<file path="config.mk">
export PLATFORM = asap7
export DESIGN_NAME = rob_isu
export DESIGN_NICKNAME = d
export VERILOG_FILES = /design/src/rtl/rob_isu.sv
export SDC_FILE = /design/constraint.sdc
export NUM_CORES = 1
export LEC_CHECK = 0
export BUFFER_PORTS_ARGS = -buffer_cell BUFx2_ASAP7_75t_R
export CAP_MARGIN = 20
export CORE_MARGIN = 1
export CORE_UTILIZATION = 50
export CORNER = TC
export CTS_BUF_LIST = BUFx2_ASAP7_75t_R BUFx4_ASAP7_75t_R BUFx8_ASAP7_75t_R
export DETAILED_ROUTE_END_ITERATION = 7
export PLACE_DENSITY = 0.75
export SYNTH_ARGS = -nofsm -noshare
export SYNTH_HDL_FRONTEND = slang
export SYNTH_SLANG_ARGS = --single-unit
</file>
<file path="constraint.sdc">
# times in ps, capacitances in fF
create_clock -name clk -period 451 [get_ports clk]
set_clock_uncertainty 5 [all_clocks]
set_input_delay 112.75 -clock clk [delete_from_list [all_inputs] [get_ports clk]]
set_output_delay 112.75 -clock clk [all_outputs]
set_load 1 [all_outputs]
</file>
<file path="src/rtl/rob_isu.sv">
// rob_isu: credit-gated in-order issue stage that tags each request with the next ROB id.
// Define ROB_ISU_BYPASS_EN to let a request skip the empty FIFO and issue in its accept cycle.
module rob_isu #(
    parameter int ROB_SIZE   = 8,
    parameter int ROB_ID_W   = $clog2(ROB_SIZE),
    parameter int CRDT_W     = $clog2(ROB_SIZE + 1),
    parameter int DATA_W     = 128,
    parameter int FIFO_DEPTH = 2
) (
    input  logic                clk,
    input  logic                rst,
    input  logic                u_req_valid,
    output logic                u_req_ready,
    input  logic [DATA_W-1:0]   u_req_data,
    output logic                d_isu_valid,
    input  logic                d_isu_ready,
    output logic [ROB_ID_W-1:0] d_isu_rob_id,
    output logic [DATA_W-1:0]   d_isu_data,
    input  logic                u_crdt_rtn,
    output logic [CRDT_W-1:0]   crdt_cnt,
    output logic                idle,
    output logic                crdt_err
);
    localparam int PTR_W = FIFO_DEPTH > 1 ? $clog2(FIFO_DEPTH) : 1;
    localparam int CNT_W = $clog2(FIFO_DEPTH + 1);

    logic [DATA_W-1:0]   mem_q [FIFO_DEPTH];
    logic [PTR_W-1:0]    rd_ptr_q, rd_ptr_d, wr_ptr_q, wr_ptr_d;
    logic [CNT_W-1:0]    cnt_q, cnt_d;
    logic [ROB_ID_W-1:0] id_q, id_d;
    logic [CRDT_W-1:0]   crdt_q, crdt_d;
    logic                err_q, err_d;
    logic                fifo_empty, fifo_full, has_crdt, crdt_full, byp, push, pop, issue;

    assign fifo_empty = cnt_q == '0;
    assign fifo_full  = cnt_q == CNT_W'(FIFO_DEPTH);
    assign has_crdt   = crdt_q != '0;
    assign crdt_full  = crdt_q == CRDT_W'(ROB_SIZE);
`ifdef ROB_ISU_BYPASS_EN
    assign byp = fifo_empty & has_crdt;
`else
    assign byp = 1'b0;
`endif
    assign u_req_ready  = !fifo_full;
    assign d_isu_valid  = byp ? u_req_valid : (!fifo_empty & has_crdt);
    assign d_isu_data   = byp ? u_req_data : mem_q[rd_ptr_q];
    assign d_isu_rob_id = id_q;
    assign issue        = d_isu_valid & d_isu_ready;
    // A bypassed request that issues immediately never occupies the FIFO
    assign push         = u_req_valid & u_req_ready & !(byp & issue);
    assign pop          = issue & !byp;
    assign crdt_cnt     = crdt_q;
    assign idle         = fifo_empty & crdt_full;
    assign crdt_err     = err_q;

    always_comb begin
        rd_ptr_d = pop ? ((rd_ptr_q == PTR_W'(FIFO_DEPTH - 1)) ? '0 : rd_ptr_q + 1'b1) : rd_ptr_q;
        wr_ptr_d = push ? ((wr_ptr_q == PTR_W'(FIFO_DEPTH - 1)) ? '0 : wr_ptr_q + 1'b1) : wr_ptr_q;
        cnt_d    = cnt_q + CNT_W'(push) - CNT_W'(pop);
        id_d     = issue ? ((id_q == ROB_ID_W'(ROB_SIZE - 1)) ? '0 : id_q + 1'b1) : id_q;
        crdt_d   = (issue & !u_crdt_rtn) ? crdt_q - 1'b1 :
                   (u_crdt_rtn & !issue & !crdt_full) ? crdt_q + 1'b1 : crdt_q;
        err_d    = err_q | (u_crdt_rtn & !issue & crdt_full);
    end

    always_ff @(posedge clk or posedge rst) begin
        if (rst) begin
            rd_ptr_q <= '0;
            wr_ptr_q <= '0;
            cnt_q    <= '0;
            id_q     <= '0;
            crdt_q   <= CRDT_W'(ROB_SIZE);
            err_q    <= 1'b0;
        end else begin
            rd_ptr_q <= rd_ptr_d;
            wr_ptr_q <= wr_ptr_d;
            cnt_q    <= cnt_d;
            id_q     <= id_d;
            crdt_q   <= crdt_d;
            err_q    <= err_d;
        end
    end

    always_ff @(posedge clk) begin
        if (push) mem_q[wr_ptr_q] <= u_req_data;
    end
endmodule
</file>
==> results.cfg, run 1 <==
[synth]
synthCells = 1317
synth.area.top_cells = DFFHQNx1, AO21x1, NOR2x1, OA21x2, NAND2x1
yosys_warnings = 1
ys_async_sr_fraction_pct = 4.478
ys_seq_area_share_pct = 46.18
synth_cell_types = 35
synth_seq_cells = 268
syn_area_sq_um = 171.5
synth_area_leader_cell = DFFHQNx1
synth_ff_type = DFFHQNx1
netlist.area_leader.share_pct = 43.53
yosysMostFrequentCell = AO21x1
synth.top_cells.by_count = AO21x1, NOR2x1, DFFHQNx1
avgSynthCellArea_sq_um = 0.1302

[layout]
final_cells = 1734
layout.nets = 1708
fin_util_pct = 58.54
n_fill_cell = 1798
diodes = 0
drive_above_1_share_pct = 33.48
area_delta_synth_final_pct = 15.74
multiInputGateArea_sq_um = 76.18
seq_area_sq_um = 79.20

[placed_design]
portBuffers = 271
hpwl_um = 2134
place_congestion = 0.5525
dp_cells = 1669
dp_worst_setup_slack_ps = 84.81

[floorplan]
fp.dieW_um = 20.52
fp-row-count = 68
pin_count = 272
fp.coreArea_sq_um = 339.1
die_area_sq_um = 421.1
die_h_um = 20.52
start_util_pct = 50.58

[setup_path]
crit_slowest_cell = DFFASRHQNx1
r2r_cells = 8
path_class = register to output port
worstPathRequired_ps = 333
crit_path_start_kind = register
cp-end-kind = output port
crit_fanout = 32
worstPathArrival_ps = 328
crit_path_max_incr_delay_ps = 80
path_cells = BUFx6f, BUFx10, NAND2x1, OA21x2, BUFx2

[grt]
grt_pass1_vias = 10450
grt_usage_pct = 8.415
grt_max_degree = 110
grt_pass1_wl_um = 4875
grt_overflow_total = 0

[clocking]
clkSinkCount = 268
htreeDepth = 1
root_buffer = BUFx4
clock_latency_ps = 101
clock_path_buffers = 3
path_clk_slew_ps = 16
cts_tree = built
numCtsBuffers = 31

[route]
route.m4.wl_um = 381
dr.pass1.iters = 4
wl_m2_um = 1227
via_per_inst = 6.349
drt_iter0_drc = 275
wl_per_cell_um = 1.777
drt-total-wl_um = 3081
ant_nets = 0
vias = 11010
drc = 0
m3_wirelength_um = 1304

[sta]
clock.fmax_mhz = 2245
period_minus_slack_ps = 445.5
tns_ps = 0
layout_setup_ws_ps = 5.516
worst_pin_slew_ps = 203.6
maxSlewViolCount = 0
period_share_pct = 98.78
setup_viol = 0
hold_viol_final = 0
slew-limit-headroom_pct = 36.36
rsz0062_at_grt = yes

[power_and_ir_drop]
ir_worst_vdd_uv = 5141
pwr-share-seq_pct = 39.4
power_switching_mw = 1.413
power_frac_comb_pct = 47.5
swShare_pct = 33.66
pwr-share-clk_pct = 13.1
p_int_mw = 2.783
powerDensity_nw_per_um2 = 21140
p_leak_nw = 156.5

[hold_path]
hold_path.class = input port to register
holdPathStages = 2

[flow_run]
cap_violations = 0

[run_status]
outcome = complete, no violations
-- metrics by stage --
step	power, mW	cell area (sq um)	hold WS (ps)
CTS	4.141	195.6	22.51
finish	4.196	198.5	27.96
global placement	3.581	187.6	66.04
detailed placement	3.597	187.6	65.89
floorplan	3.231	172.0	63.90
global route	4.364	198.5	19.35
-- power groups by stage --
stage	Clock [mW]	Combinational (mW)	Sequential (mW)
CTS	0.556	1.94	1.64
detailed placement	0	1.93	1.67
floorplan	0	1.59	1.64
global placement	0	1.92	1.66
global route	0.580	2.11	1.68
finish	0.548	1.99	1.65
-- cell usage in the layout, fill, tap and decap left out, types with 2 or more instances in the layout --
| cell type | n |
|---|---|
| NAND2x1 | 106 |
| DFFASRHQNx1 | 12 |
| BUFx8 | 36 |
| BUFx6f | 7 |
| BUFx16f | 3 |
| AND2x2 | 4 |
| INVx2 | 2 |
| BUFx3 | 13 |
| BUFx10 | 5 |
| XNOR2x2 | 7 |
| DFFHQNx1 | 256 |
| OA211x2 | 2 |
| OA21x2 | 130 |
| NAND2x2 | 25 |
| INVx1 | 144 |
| AND3x1 | 3 |
| NOR2x1 | 259 |
| BUFx4 | 3 |
| BUFx2 | 287 |
| OR3x1 | 2 |
| AO21x1 | 262 |
| TIEHIx1 | 12 |
-- state kept, by name, indices dropped and copies added (netlist names) --
name	count
wr_ptr_q	1
rd_ptr_q	1
crdt_cnt	4
d_isu_rob_id	3
mem_q	256
crdt_err	1
cnt_q	2
-- final timing paths --
path / to / slack (ps) / from
max in group asynchronous: crdt_cnt[3]$_DFFE_PP1P_ / 355 / rst
worst max register to register: crdt_cnt[2]$_DFFE_PP0P_ / 102 / crdt_cnt[1]$_DFFE_PP0P_
worst min-delay path: mem_q[0][116]$_DFFE_PP_ / 28 / u_req_data[116]
worst min register to register: mem_q[1][97]$_DFFE_PP_ / 67 / mem_q[1][97]$_DFFE_PP_
worst max-delay path: d_isu_data[25] / 6 / rd_ptr_q$_DFFE_PP0P_
min in group asynchronous: crdt_cnt[2]$_DFFE_PP0P_ / 30 / rst
-- metal layers --
metal | global-route usage (%) | up-vias | share of wire [%]
M1 | - | 4665 | -
M2 | 20.34 | 5620 | 40
M3 | 14.69 | 561 | 42
M4 | 3.788 | 164 | 12
M5 | 2.856 | 0 | 5.4
M6 | 0 | 0 | 0
M7 | 0 | - | 0
-- cell families after synthesis --
group / Yosys count / share of synthesized area [%]
AND/OR/NAND/NOR: 409 / 21.13
AO/OA/AOI/OAI: 399 / 21.66
flip-flops: 268 / 46.18
buffers and inverters: 232 / 10.23
XOR/XNOR: 7 / 0.6546
adder cells (fa/ha/maj): 1 / 0.1190
other: 1 / 0.02550
-- timing repair --
action                     4_1_cts  5_1_grt
setup buffers                    0        5
pin swaps                        0       16
hold buffers                     0        0
cloned                           0        3
setup endpoints to repair       25       85
resized for setup                3       31
-- final cells by class --
class | count | area share [%]
clock inverter | 2 | 0.08080
tap | 136 | 1.998
inverter | 145 | 3.203
multi-input combinational | 816 | 38.38
clock buffer | 55 | 3.864
sequential | 268 | 39.90
timing repair buffer | 300 | 12.31
tie | 12 | 0.2644
-- critical path, delay by kind of cell (launching register included) --
| kind | cells | cell delay [ps] |
|---|---|---|
| AO/OA/AOI/OAI | 1 | 24 |
| buffers and inverters | 3 | 88 |
| flip-flops | 1 | 80 |
| AND/OR/NAND/NOR | 1 | 21 |
Power figures use the tool's default switching activity.
==> run 2, diff against run 1 <==
REMOVE_ABC_BUFFERS = 1   (was unset)
==> run 2 against run 1 <==
Compared with the run above: the flow now finishes with violations (negative setup slack); design area up 0.35%; register-to-register slack better by 2 ps; clock power up 2%; die area unchanged; sequential share of layout area down 0.14 points; via count up 0.35%; clock-buffer cell count down 3; core utilization up 0.21 points; flip-flop and latch count unchanged; largest power group unchanged.
==> results.cfg, run 2 (synthesis results as in run 1) <==
[clocking]
clock_path_buffers = 3
clock_latency_ps = 101
htreeDepth = 1
root_buffer = BUFx4
cts_tree = built
numCtsBuffers = 31
clkSinkCount = 268
path_clk_slew_ps = 16

[layout]
n_fill_cell = 1750
largest_register_ffs = 256
drive_above_1_share_pct = 34.44
diodes = 0
multiInputGateArea_sq_um = 77.11
layout.nets = 1709
layout_common_cells = AO21x1, NOR2x1, BUFx2
seq_area_sq_um = 79.20
fin_util_pct = 58.75
top_register = mem_q
final_area_sq_um = 199.2
area_delta_synth_final_pct = 16.14
final_common_cell = AO21x1
final_cells = 1733

[setup_path]
cp-startpoint = rd_ptr_q$_DFFE_PP0P_
worstPathArrival_ps = 343
cp-end-kind = output port
crit_path_end = d_isu_data[50]
r2r-end = crdt_cnt[2]$_DFFE_PP0P_
rr_startpoint = crdt_cnt[1]$_DFFE_PP0P_
r2r_cells = 8
path_class = register to output port
worstPathRequired_ps = 333
reg2reg_slack_ps = 104
crit_path_start_kind = register
crit_fanout = 76

[route]
drc = 0
wl_m2_um = 1273
vias = 11050
drt-total-wl_um = 3069
via_per_inst = 6.376
ant_nets = 0
route.m4.wl_um = 314
wl_per_cell_um = 1.771
dr.pass1.iters = 4
m3_wirelength_um = 1296
drt_iter0_drc = 183

[power_and_ir_drop]
p_leak_nw = 157.2
ir_worst_vdd_uv = 4941
power.total_mw = 4.225
powerDensity_nw_per_um2 = 21210

[sta]
setup_viol = 19
tns_ps = -119.0
layout_setup_ws_ps = -9.837
hold_viol_final = 0
period_minus_slack_ps = 460.8
slew-limit-headroom_pct = 54.83
maxSlewViolCount = 0
rsz0062_at_grt = yes
clock.fmax_mhz = 2170
worst_pin_slew_ps = 144.5
period_share_pct = 102.2

[grt]
grt_pass1_wl_um = 4881
grt_usage_pct = 8.479
grt_pass1_vias = 10400
grt_overflow_total = 0
grt_max_degree = 77

[floorplan]
die_area_sq_um = 421.1
fp-row-count = 68
fp.dieW_um = 20.52
start_util_pct = 50.58
die_h_um = 20.52
fp.coreArea_sq_um = 339.1
pin_count = 272

[placed_design]
portBuffers = 271
hpwl_um = 2179
dp_cells = 1676
place_congestion = 0.5521
dpl_cell_area_sq_um = 187.6

[run_status]
outcome = complete, but fails checks
violations = negative setup slack

[hold_path]
hold_path.class = input port to register

[flow_run]
cap_violations = 0
==> run 2: cell types whose count changed in the layout (fill, tap and decap cells not counted), sizes merged <==
cell / change
BUF: -2
INV: +1
==> run 2: area by class of cell <==
type	count	area share (%)
inverter	145	3.191
clock inverter	3	0.09515
tap	136	1.991
clock buffer	52	3.894
sequential	268	39.76
timing repair buffer	301	12.09
multi-input combinational	816	38.71
tie	12	0.2635
==> run 2: where the power goes <==
part / switching, mW / internal (mW)
combinational: 0.894 / 1.11
clock: 0.240 / 0.319
sequential: 0.295 / 1.37
total: 1.43 / 2.80
==> run 2: layer usage <==
metal | global-route usage, % | part of all wire, %
M2 | 20.17 | 41
M4 | 3.324 | 10
M7 | 0 | 0
M3 | 15.13 | 42
M6 | 0 | 0
M5 | 3.302 | 6.0
==> run 2: worst min path at each step <==
stage | startpoint | end | cells after the start
final | u_req_data[96] | mem_q[1][96]$_DFFE_PP_ | 2
after global routing | u_req_data[44] | mem_q[0][44]$_DFFE_PP_ | 2
after CTS | rst | d_isu_rob_id[2]$_DFFE_PP0P_ | 2
after detailed placement | mem_q[1][3]$_DFFE_PP_ | mem_q[1][3]$_DFFE_PP_ | 2
after global placement | mem_q[1][86]$_DFFE_PP_ | mem_q[1][86]$_DFFE_PP_ | 2
after floorplan | mem_q[1][0]$_DFFE_PP_ | mem_q[1][0]$_DFFE_PP_ | 2
==> run 2: through the flow <==
| step | hold slack, ps | worst slack [ps] |
|---|---|---|
| detailed placement | 66.49 | 78.33 |
| finish | 28.23 | -9.837 |
| CTS | 23.18 | 1.215 |
| floorplan | 65.39 | -683.5 |
| global placement | 66.16 | 85.25 |
| global route | 20.48 | -14.18 |
==> run 2: worst max-delay path: stages (launching register included) <==
cell	delay (ps)
DFFASRHQNx1	79
BUFx16f	37
NAND2x1	37
OA21x2	27
BUFx2	19
==> run 2: what timing repair did <==
action / 4_1_cts / 5_1_grt
setup buffers: 1 / 0
setup endpoints to repair: 37 / 83
gates resized for setup: 1 / 78
hold endpoints to repair: 0 / 0
hold buffers: 0 / 0
gates cloned: 0 / 1
pin swaps: 0 / 31
==> run 3, diff against run 2 <==
BUFFER_PORTS_ARGS = unset   (was -buffer_cell BUFx2_ASAP7_75t_R)
CORE_UTILIZATION = 35   (was 50)
DONT_BUFFER_PORTS = 1   (was unset)
PLACE_DENSITY = unset   (was 0.75)
==> run 3 against run 2 <==
Compared with the run above: the run now ends clean; largest power group is now registers; final cell count fell by 14%; flip-flop and latch count did not move; clock-buffer cell count rose by 4.
==> results.cfg, run 3 (synthesis results as in run 1) <==
[power_and_ir_drop]
power_frac_comb_pct = 42.1
power.total_mw = 3.848
pwr-share-clk_pct = 15.2
pwr-share-seq_pct = 42.7
power_switching_mw = 1.313
p_leak_nw = 135.8
powerDensity_nw_per_um2 = 21640
swShare_pct = 34.11
ir_worst_vdd_uv = 9781
p_int_mw = 2.535

[sta]
hold_viol_final = 0
period_minus_slack_ps = 432.8
clock.fmax_mhz = 2310
rsz0062_at_grt = no
holdWs_ps = 29.60
slew-limit-headroom_pct = 56.92
setup_viol = 0
tns_ps = 0
worst_pin_slew_ps = 137.8
maxSlewViolCount = 0
layout_setup_ws_ps = 18.17
period_share_pct = 95.97

[route]
wl_per_cell_um = 2.128
route.m4.wl_um = 535
ant_nets = 0
drt_iter0_drc = 160
m3_wirelength_um = 1244
wl_m2_um = 1179
drt-total-wl_um = 3183
via_per_inst = 6.626
vias = 9913
drc = 0
dr.pass1.iters = 2

[setup_path]
worstPathRequired_ps = 333
r2r_cells = 8
cp-end-kind = output port
path_class = register to output port
crit_path_start_kind = register
crit_fanout = 54
worstPathArrival_ps = 315
reg2reg_slack_ps = 104

[placed_design]
hpwl_um = 2295
place_congestion = 0.5361
portBuffers = 0
dp_worst_setup_slack_ps = 97.61

[grt]
grt_pass1_wl_um = 4906
grt_max_degree = 69
grt_overflow_total = 0
grt_pass1_vias = 9221
grt_usage_pct = 6.509

[hold_path]
holdPathStages = 1
hold_path.class = input port to register

[clocking]
hold_buffers = 0
clock_latency_ps = 83
htreeDepth = 2
clkSinkCount = 268
cts_tree = built
numCtsBuffers = 34
root_buffer = BUFx8
path_clk_slew_ps = 16
clock_path_buffers = 3

[floorplan]
start_util_pct = 35.51
fp.dieW_um = 24.14
die_h_um = 24.14
pin_count = 272
fp.coreArea_sq_um = 483.0
fp-row-count = 81
die_area_sq_um = 582.5

[layout]
largest_register_ffs = 256
layout.nets = 1446
area_delta_synth_final_pct = 3.664
top_register = mem_q
drive_above_1_share_pct = 18.52
final_common_cell = AO21x1
diodes = 0
layout_common_cells = AO21x1, NOR2x1, DFFHQNx1

[flow_run]
cap_violations = 0

[run_status]
outcome = complete, no violations
## run 3: power by group through the flow
| stage | registers (mW) | logic (mW) | clock network [mW] |
|---|---|---|---|
| global route | 1.67 | 1.73 | 0.623 |
| floorplan | 1.68 | 1.34 | 0 |
| CTS | 1.64 | 1.65 | 0.599 |
| detailed placement | 1.67 | 1.64 | 0 |
| finish | 1.64 | 1.62 | 0.586 |
| global placement | 1.66 | 1.63 | 0 |
## run 3: what timing repair did
action	CTS	global route
endpoints found under the setup margin	0	13
resized for setup	0	1
setup buffers	0	0
## run 3: metal layers
layer	global-route usage, %	vias to the layer above
M1	-	4139
M2	13.24	5036
M3	10.81	527
M4	5.802	207
M5	2.818	4
M6	0	0
M7	0	-
## run 3: through the flow
| stage | cell area, sq um | util, % | cells |
|---|---|---|---|
| 2_1_floorplan | 160.8 | - | 1241 |
| 3_3_place_gp | 169.3 | 35.06 | 1438 |
| 3_5_place_dp | 169.3 | 35.06 | 1438 |
| 4_1_cts | 177.7 | 36.80 | 1496 |
| 5_1_grt | 177.8 | 36.81 | 1496 |
| 6_report | 177.8 | 36.81 | 1496 |
## run 3: final timing paths
check | from | to
setup / recovery | rd_ptr_q$_DFFE_PP0P_ | d_isu_data[122]
hold / removal | u_req_data[8] | mem_q[0][8]$_DFFE_PP_
setup reg to reg | crdt_cnt[1]$_DFFE_PP0P_ | crdt_cnt[2]$_DFFE_PP0P_
hold reg to reg | mem_q[1][10]$_DFFE_PP_ | mem_q[1][10]$_DFFE_PP_
max in group asynchronous | rst | crdt_cnt[3]$_DFFE_PP1P_
min in group asynchronous | rst | d_isu_rob_id[2]$_DFFE_PP0P_
## run 3: layout make-up
type,count,area (sq um)
multi-input combinational,816,74.78
fill,2233,305.2
tie,12,0.5249
inverter,145,6.357
tap,162,4.724
clock buffer,56,8.267
sequential,268,79.20
timing repair buffer,35,3.820
clock inverter,2,0.1166
## run 3: critical path, cell delays in order (launching register included)
cell	delay, ps
DFFASRHQNx1	69
BUFx6f	31
BUFx6f	37
NAND2x1	32
OA21x2	28
